### config.mk
export PLATFORM = asap7
export DESIGN_NAME = sap_cpu_core
export DESIGN_NICKNAME = d
export VERILOG_FILES = /design/src/rtl/sap_cpu_pkg.sv /design/src/rtl/sap_cpu_core_alu.sv /design/src/rtl/sap_cpu_core.sv
export SDC_FILE = /design/constraint.sdc
export NUM_CORES = 1
export LEC_CHECK = 0
export BUFFER_PORTS_ARGS = -buffer_cell BUFx2_ASAP7_75t_R
export CAP_MARGIN = 20
export CORE_MARGIN = 1
export CORE_UTILIZATION = 25
export CORNER = TC
export DETAILED_ROUTE_END_ITERATION = 16
export GPL_TIMING_DRIVEN = 0
export MAX_ROUTING_LAYER = M5
export REMOVE_ABC_BUFFERS = 1
export SLEW_MARGIN = 20
export SYNTH_ARGS = -nofsm -noshare
export SYNTH_HDL_FRONTEND = slang
export SYNTH_SLANG_ARGS = --single-unit
### constraint.sdc
# times in ps, capacitances in fF
create_clock -name clk -period 660 [get_ports clk]
set_input_delay 132 -clock clk [delete_from_list [all_inputs] [get_ports clk]]
set_output_delay 132 -clock clk [all_outputs]
set_load 0.5 [all_outputs]
### src/rtl/sap_cpu_pkg.sv
// Shared definitions for the SAP CPU core: default sizes, opcode
// encodings and the control state type.
package sap_cpu_pkg;

    localparam int DEF_DATA_W = 8;
    localparam int DEF_ADDR_W = 4;

    localparam logic [3:0] OP_NOP = 4'h0;
    localparam logic [3:0] OP_LDA = 4'h1;
    localparam logic [3:0] OP_ADD = 4'h2;
    localparam logic [3:0] OP_SUB = 4'h3;
    localparam logic [3:0] OP_STA = 4'h4;
    localparam logic [3:0] OP_LDI = 4'h5;
    localparam logic [3:0] OP_JMP = 4'h6;
    localparam logic [3:0] OP_JC  = 4'h7;
    localparam logic [3:0] OP_JZ  = 4'h8;
    localparam logic [3:0] OP_OUT = 4'hE;
    localparam logic [3:0] OP_HLT = 4'hF;

    typedef enum logic [2:0] {
        ST_IDLE  = 3'd0,
        ST_LOAD  = 3'd1,
        ST_FETCH = 3'd2,
        ST_EXEC  = 3'd3,
        ST_HALT  = 3'd4
    } state_t;

endpackage

### src/rtl/sap_cpu_core_alu.sv
// Combinational add/subtract unit with carry and zero flags.
// For subtraction the carry flag means "no borrow" (a >= b).
module sap_alu #(
    parameter int DATA_W = 8
) (
    input  logic [DATA_W-1:0] a,
    input  logic [DATA_W-1:0] b,
    input  logic              sub,
    output logic [DATA_W-1:0] result,
    output logic              cf,
    output logic              zf
);

    logic [DATA_W:0] sum;

    // Result and flags for the selected operation.
    always_comb begin
        sum = '0;
        if (sub) begin
            result = a - b;
            cf     = (a >= b);
        end else begin
            sum    = {1'b0, a} + {1'b0, b};
            result = sum[DATA_W-1:0];
            cf     = sum[DATA_W];
        end
        zf = (result == '0);
    end

endmodule

### src/rtl/sap_cpu_core.sv
// SAP-style accumulator CPU with a program-load port.
// Optional feature macro: SAP_CPU_COND_JUMP_EN enables the JC/JZ
// conditional jumps; without it opcodes 7 and 8 execute as NOP.
//
// Load handshake: a word on prog_data is taken on a rising edge where
// prog_valid and prog_ready are both 1; prog_valid may be held high and
// prog_data must stay stable until that edge. prog_ready is 1 only in
// LOAD while the memory image is not yet complete.
module sap_cpu_core
    import sap_cpu_pkg::*;
#(
    parameter int DATA_W = DEF_DATA_W,
    parameter int ADDR_W = DEF_ADDR_W
) (
    input  logic              clk,
    input  logic              rst,
    input  logic              prog_en,
    input  logic              prog_valid,
    input  logic [DATA_W-1:0] prog_data,
    output logic              prog_ready,
    output logic              load_done,
    output logic [DATA_W-1:0] out_data,
    output logic              out_valid,
    output logic              halted,
    output state_t            dbg_state
);

    localparam int DEPTH = 1 << ADDR_W;

    state_t            state;
    logic [DATA_W-1:0] mem [DEPTH];
    logic [ADDR_W-1:0] pc;
    logic [ADDR_W-1:0] load_ptr;
    // Only the opcode and operand fields of the fetched word are kept;
    // the middle bits of an instruction carry no meaning.
    logic [3:0]        ir_op;
    logic [ADDR_W-1:0] ir_k;
    logic [DATA_W-1:0] acc;
    logic              cf;
    logic              zf;

    logic [DATA_W-1:0] mem_k;
    logic [DATA_W-1:0] alu_res;
    logic              alu_cf;
    logic              alu_zf;
    logic              take_jc;
    logic              take_jz;

    assign mem_k      = mem[ir_k];
    assign prog_ready = (state == ST_LOAD) && !load_done;
    assign halted     = (state == ST_HALT);
    assign dbg_state  = state;

`ifdef SAP_CPU_COND_JUMP_EN
    assign take_jc = (ir_op == OP_JC) && cf;
    assign take_jz = (ir_op == OP_JZ) && zf;
`else
    assign take_jc = 1'b0;
    assign take_jz = 1'b0;
`endif

    sap_alu #(.DATA_W(DATA_W)) u_alu (
        .a      (acc),
        .b      (mem_k),
        .sub    (ir_op == OP_SUB),
        .result (alu_res),
        .cf     (alu_cf),
        .zf     (alu_zf)
    );

    // Control FSM together with all architectural state and memory.
    always_ff @(posedge clk or posedge rst) begin
        if (rst) begin
            state     <= ST_IDLE;
            pc        <= '0;
            load_ptr  <= '0;
            ir_op     <= '0;
            ir_k      <= '0;
            acc       <= '0;
            cf        <= 1'b0;
            zf        <= 1'b0;
            out_data  <= '0;
            out_valid <= 1'b0;
            load_done <= 1'b0;
            for (int i = 0; i < DEPTH; i++) begin
                mem[i] <= '0;
            end
        end else begin
            out_valid <= 1'b0;
            case (state)
                ST_IDLE: begin
                    pc    <= '0;
                    state <= prog_en ? ST_LOAD : ST_FETCH;
                end
                ST_LOAD: begin
                    if (!prog_en) begin
                        pc    <= '0;
                        state <= ST_FETCH;
                    end else if (prog_valid && prog_ready) begin
                        mem[load_ptr] <= prog_data;
                        load_ptr      <= load_ptr + 1'b1;
                        if (&load_ptr) begin
                            load_done <= 1'b1;
                        end
                    end
                end
                ST_FETCH: begin
                    ir_op <= mem[pc][DATA_W-1 -: 4];
                    ir_k  <= mem[pc][ADDR_W-1:0];
                    pc    <= pc + 1'b1;
                    state <= ST_EXEC;
                end
                ST_EXEC: begin
                    state <= ST_FETCH;
                    case (ir_op)
                        OP_LDA: acc <= mem_k;
                        OP_ADD, OP_SUB: begin
                            acc <= alu_res;
                            cf  <= alu_cf;
                            zf  <= alu_zf;
                        end
                        OP_STA: mem[ir_k] <= acc;
                        OP_LDI: acc <= {{(DATA_W-ADDR_W){1'b0}}, ir_k};
                        OP_JMP: pc <= ir_k;
                        OP_JC, OP_JZ: begin
                            if (take_jc || take_jz) begin
                                pc <= ir_k;
                            end
                        end
                        OP_OUT: begin
                            out_data  <= acc;
                            out_valid <= 1'b1;
                        end
                        OP_HLT: state <= ST_HALT;
                        default: ;
                    endcase
                end
                ST_HALT: state <= ST_HALT;
                default: state <= ST_IDLE;
            endcase
        end
    end

endmodule
Word-level counts from Yosys, hierarchy flattened
Cells that the tools add are included.

Input bits: 12. Latch bits: 0. Bits in registers: 165. Memory bits (read-only): 0. Memory bits (writable): 0. Word-level logic and storage cells: 97. Output and inout bits: 15. Memories: 0.

Order comparisons: 5. Equal/unequal tests: 17. Bitwise logic cells: 3. Reduce and logical (&&, ||, !) cells: 16. Add/subtract/negate cells: 4. $mul: 0. Shift-type cells: 0. Multiplexer cells: 27. Divide/modulo/power cells: 0.

Operator list (count): 2-to-1 mux 128 bit (3); bitwise mux 128 bit (2); one-hot mux 128 bit (2 select lines) (1); binary-select mux 8 bit (select 4 bit) (2); demux 8 bit (select 4 bit) (2); 2-to-1 mux 8 bit (7); one-hot mux 8 bit (3 select lines) (1); one-hot mux 4 bit (4 select lines) (1); >= comparator 5 bit (second input constant) (3); inverter 4 -> 5 bit (3); one-hot mux 3 bit (5 select lines) (1); == test 4 x 3 -> 1 bit (second input constant) (3); less-than comparator 5 x 1 -> 1 bit (second input constant) (2); adder 4 x 1 -> 4 bit (second input constant) (2); adder 8 bit (1); == test 4 x 2 -> 1 bit (second input constant) (2); == test 4 bit (second input constant) (2); 2-to-1 mux 4 bit (2); subtractor 8 bit (1); AND reduction 7 bit (1); == test 3 x 2 -> 1 bit (second input constant) (2); 2-to-1 mux 3 bit (2); inequality test 2 x 1 -> 1 bit (second input constant) (3); AND reduction 3 bit (2); 15 further kinds (21).

Logic depth before layout (Yosys ltp)
Depth after elaboration: 9. Gate-level depth with buffers: 19. Depth with buffers taken out: 17.

Hierarchy
Synthesis repeated with hierarchy kept, for this count alone.

Cells, all modules: 1297. Area, all modules: 176.141 um^2.

Modules (own cells, without submodules): sap_cpu_core (cells an instance 1185, sequential area each 62.548 um^2, instances 1, area an instance 163.617 um^2); sap_alu (cells an instance 112, sequential area each 0.000 um^2, instances 1, area an instance 12.524 um^2).

Least setup slack after synthesis
No wires, ideal clock.

Kind: register to register. From: register ir_k[1]. To: register acc[7]. Clock period less this slack: 633.3 ps. Cell stages (with the launch flop): 20. Buffers on the path: 3. Setup time: 21.6 ps. Slack: 26.7 ps. Data required time: 638.4 ps. Arrival: 611.7 ps. Path through: DFFASRHQNx1 > BUFx12f > BUFx12f > BUFx6f > OA211x2 > OR3x1 > AND3x2 > AND2x2 > XNOR2x2 > FAx1 > FAx1 > INVx1 > AND2x2 > OA211x2 > OR5x1 > AND4x1 > OA211x2 > OR3x1 > XNOR2x1 > AO221x1.

Word-level cells in the longest chain between the ends: 7. Elaborated cells on any way between the ends: 8. Classes of those cells: add/sub (2); mux (5); bitwise (1).

RTL lines: from (decl) (RTL line sap_cpu_core.sv:37) `logic [ADDR_W-1:0] ir_k;`; from (signal assigned) (RTL line sap_cpu_core.sv:109) `ir_k <= mem[pc][ADDR_W-1:0];`; inverter 4 -> 5 bit (not written as such) (*) (RTL line sap_cpu_core.sv:49) `assign mem_k = mem[ir_k];`; binary-select mux 8 bit (select 4 bit) (*) (RTL line sap_cpu_core.sv:49); 2-to-1 mux 8 bit (not written as such) (*) (2 in a row) (RTL line sap_cpu_core.sv:49); adder 8 bit or subtractor 8 bit (tied branches) (RTL line sap_cpu_core_alu.sv:23, sap_cpu_core_alu.sv:20); 2-to-1 mux 8 bit (RTL line sap_cpu_core_alu.sv:19) `if (sub) begin`; one-hot mux 8 bit (3 select lines) (*) (RTL line sap_cpu_core.sv:115) `case (ir_op)`; to (signal assigned) (RTL line sap_cpu_core.sv:116) `OP_LDA: acc <= mem_k;`; to (signal assigned) (RTL line sap_cpu_core.sv:118) `acc <= alu_res;`; to (signal assigned) (RTL line sap_cpu_core.sv:123) `OP_LDI: acc <= {{(DATA_W-ADDR_W){1'b0}}, ir_k};`; to (decl) (RTL line sap_cpu_core.sv:38) `logic [DATA_W-1:0] acc;`.

Every way passes the cells marked *; elsewhere a longest branch is shown, timed or not. The select of a mux whose other input is x is not followed. A chain may end at the register's enable or synchronous reset.

Final worst setup path
Same ends and word-level chain as after synthesis.

==> out/qor.csv <==
stage,metric,value,unit
yosys,Post-synth ARST share,100.0,%
yosys,syn_area_per_cell,0.1391,um2
timing,max_slew headroom,29.18,%
clocking,CTS Buffer Depth,2,
timing,Fmax achieved,1493,MHz
setup_path,CP max FO,12,
yosys,Yosys top cell area share,35.76,%
setup_path,CP Capture Type,flop,
yosys,Synth Register Bits,165,
setup_path,CP arrival,731,ps
grt,grt total ovfl,0,
flow_run,total of max-cap violations,0,
placed_design,pre-CTS setup slack,-116.3,ps
route,mean routed wirelength per cell,3.263,um
timing,Slew Limit Fails,0,
power,worst vdd ir,4.463,mV
setup_path,R2R depth,20,
run_status,violated checks,negative setup slack,
route,vias per inst,8.637,
finish,Fill cells,3010,
setup_path,Critical Path Source,ir_k[1],
power,Cell Pwr Density,11840,mW/mm2
route,DRT iter0 DRCs,442,
route,post-route ant nets,0,
yosys,commonest register cell after synthesis,DFFASRHQNx1,
worst_hold_path,worst min-delay path class,in2async,
grt,GRT Total Usage,10.21,%
yosys,Synth top cells by count,"DFFASRHQNx1, INVx1, BUFx2",
yosys,largest area contributor in the netlist,DFFASRHQNx1,
clocking,clock latency at the later pin of the worst-skew pair,88,ps
finish,Inserted Diodes,0,
power,post-route total power,0.002333,W
setup_path,Worst Path Required,721,ps
yosys,synth unique cells,45,
grt,first-pass GRT wire length,7.600,mm
timing,RSZ-0062 raised after global routing,true,
timing,hold violation total from the final report,0,
placed_design,gp weighted congestion,0.7241,
floorplan,Initial Util,25.29,%
floorplan,core area,691.6,um2
route,routed via count,14190,
clocking,clock-pin slew on the worst setup and hold paths,14,ps
timing,final setup fails,1,
clocking,root buf cell,BUFx8,
floorplan,Ports,27,
setup_path,CP Launch Type,flop,
placed_design,Placed Cells,1583,
yosys,synthesized instance count,1257,
finish,layout net count,1401,
floorplan,Die Wd,28.45,um
yosys,cell with the most instances after synthesis,DFFASRHQNx1,
timing,Final Cycle Share,101.5,%
timing,Worst Skew,12.61,ps
yosys,"top cells by area, synth","DFFASRHQNx1, OAI22x1, AOI22x1, AO22x1, BUFx2",
floorplan,std cell rows,97,
placed_design,DP Area,185.9,um2
floorplan,Die Y,28.45,um
yosys,post-synthesis sequential area ratio,35.76,%
floorplan,die area,809.3,um2
timing,worst-margin pin slew,226.6,ps
clocking,CTS tree,done,
finish,Syn-to-layout area delta,12.69,%
timing,post-route setup slack,-9.908,ps
clocking,CTS H-tree lvls,4,
clocking,clock buffer count from CTS,17,
route,final WL,5.361,mm
clocking,Clock Sinks,165,
timing,min cycle time layout,669.9,ps
grt,vias in the first global route,11550,
timing,final hold slack,49.12,ps
finish,post-route cell area,197.1,um2
setup_path,Worst R2R End,acc[7],
finish,Post-Layout Cell Count,1643,
yosys,Synth Warn #,1,
run_status,outcome,"finished, violations left",
setup_path,"setup slack, reg-to-reg",-10,ps
yosys,Post-Syn Area,174.9,um2
grt,pin count of the biggest net entering global routing,47,
finish,share of layout cells above drive strength 1,21.93,%
route,First-pass DRT Iterations,6,
setup_path,Reg-to-Reg Start,ir_k[1],
placed_design,Port-buffer cells,26,
placed_design,post-DP HPWL,3.653,mm
route,drt drc,0,
setup_path,worst setup path category,reg2reg,
power,leakage,150.4,nW
-- state kept, by name, summed over array words and instances (netlist names) --
| name | cells |
|---|---|
| out_valid | 1 |
| acc | 8 |
| mem | 128 |
| load_ptr | 4 |
| pc | 4 |
| load_done | 1 |
| out_data | 8 |
| ir_op | 4 |
| ir_k | 4 |
| dbg_state | 3 |
-- per-stage QoR --
step | TNS, ps | utilization [%]
floorplan | -3779 | -
CTS | -14.08 | 28.38
finish | -9.908 | 28.50
global route | -19.91 | 28.50
detailed placement | -193.0 | 26.87
global placement | -36046 | 26.06
-- final cells by class --
cell class | instances | area [um2] | share of cell area [%]
Sequential cell | 165 | 62.55 | 31.74
Multi-Input combinational cell | 821 | 95.76 | 48.59
Timing Repair Buffer | 79 | 10.64 | 5.401
Clock inverter | 14 | 2.027 | 1.028
Inverter | 137 | 6.226 | 3.159
Clock buffer | 18 | 5.482 | 2.782
Tap cell | 243 | 7.086 | 3.595
Tie cell | 165 | 7.217 | 3.662
Timing Repair inverter | 1 | 0.08748 | 0.04439
-- cells by family after synthesis --
group | after synthesis | share of synthesized area (%)
flops | 165 | 35.76
xor+xnor | 14 | 1.301
compound gates | 500 | 36.98
fa+ha+maj | 5 | 0.4585
simple gates | 302 | 15.82
buf+inv | 270 | 9.646
other cells | 1 | 0.02501
-- what timing repair did --
| action | CTS | global route |
|---|---|---|
| setup endpoints to repair | 4 | 2 |
| gates cloned | 2 | 0 |
| hold buffers | 0 | 0 |
| resized for setup | 15 | 3 |
| pin swaps | 10 | 7 |
| setup buffers | 21 | 4 |
-- worst max-delay path, cell delays in order (launching register included) --
cell and delay [ps]:
DFFASRHQNx1 74, BUFx6f 29, BUFx12f 19, BUFx12f 19, NAND2x1 9, OA211x2 37, OA33x2 46, AND3x4 31
AND2x4 19, XNOR2x2 31, FAx1 29, FAx1 42, INVx1 22, AND2x2 26, OA211x2 37, OR5x1 46
AND4x1 19, OA211x2 30, OR3x1 35, XNOR2x1 14, AO221x1 25
-- how the worst max path moves through the flow --
stage	depth (start not counted)	endpoint
after floorplan	16	acc[7]
after global placement	16	acc[7]
after detailed placement	19	acc[7]
after CTS	20	acc[7]
after global routing	20	acc[7]
final	20	acc[7]
-- routing by layer --
layer / routed length [um] / up-vias / part of all wire [%] / global-route usage (%)
M4: 836 / 82 / 16 / 3.713
M5: 119 / 0 / 2.2 / 1.509
M2: 2014 / 8082 / 38 / 19.27
M1: - / 4713 / - / -
M7: 0 / - / 0 / -
M6: 0 / 0 / 0 / -
M3: 2390 / 1313 / 45 / 14.17
-- cell usage in the layout (no fill, tap or decap), drive strengths merged --
| cell | count |
|---|---|
| AND4 | 17 |
| NOR3 | 4 |
| NAND3 | 4 |
| DFFASRHQN | 165 |
| AO32 | 4 |
| AND2 | 39 |
| OA22 | 2 |
| AO221 | 53 |
| OR3 | 46 |
| OA211 | 71 |
| OR5 | 4 |
| CKINVDC | 3 |
| OR2 | 15 |
| OAI22 | 86 |
| AOI21 | 4 |
| AO21 | 69 |
| OA33 | 2 |
| OR4 | 11 |
| FA | 2 |
| AO31 | 1 |
| NOR2 | 55 |
| AO211 | 9 |
| BUF | 97 |
| AO22 | 68 |
| AND3 | 37 |
| AO33 | 2 |
| XOR2 | 2 |
| AND5 | 2 |
| AOI221 | 1 |
| OA21 | 31 |
| AOI22 | 80 |
| XNOR2 | 12 |
| MAJ | 3 |
| TIEHI | 165 |
| OAI21 | 17 |
| INV | 149 |
| NAND2 | 68 |
-- report_power, final --
part           internal, W  leakage, nW  total [W]  switching (W)
registers         0.000433         29.7   0.000596       0.000163
logic             0.000656          110    0.00140       0.000743
clock network     0.000189         10.5   0.000338       0.000149
(Power assumes the default switching activity.)
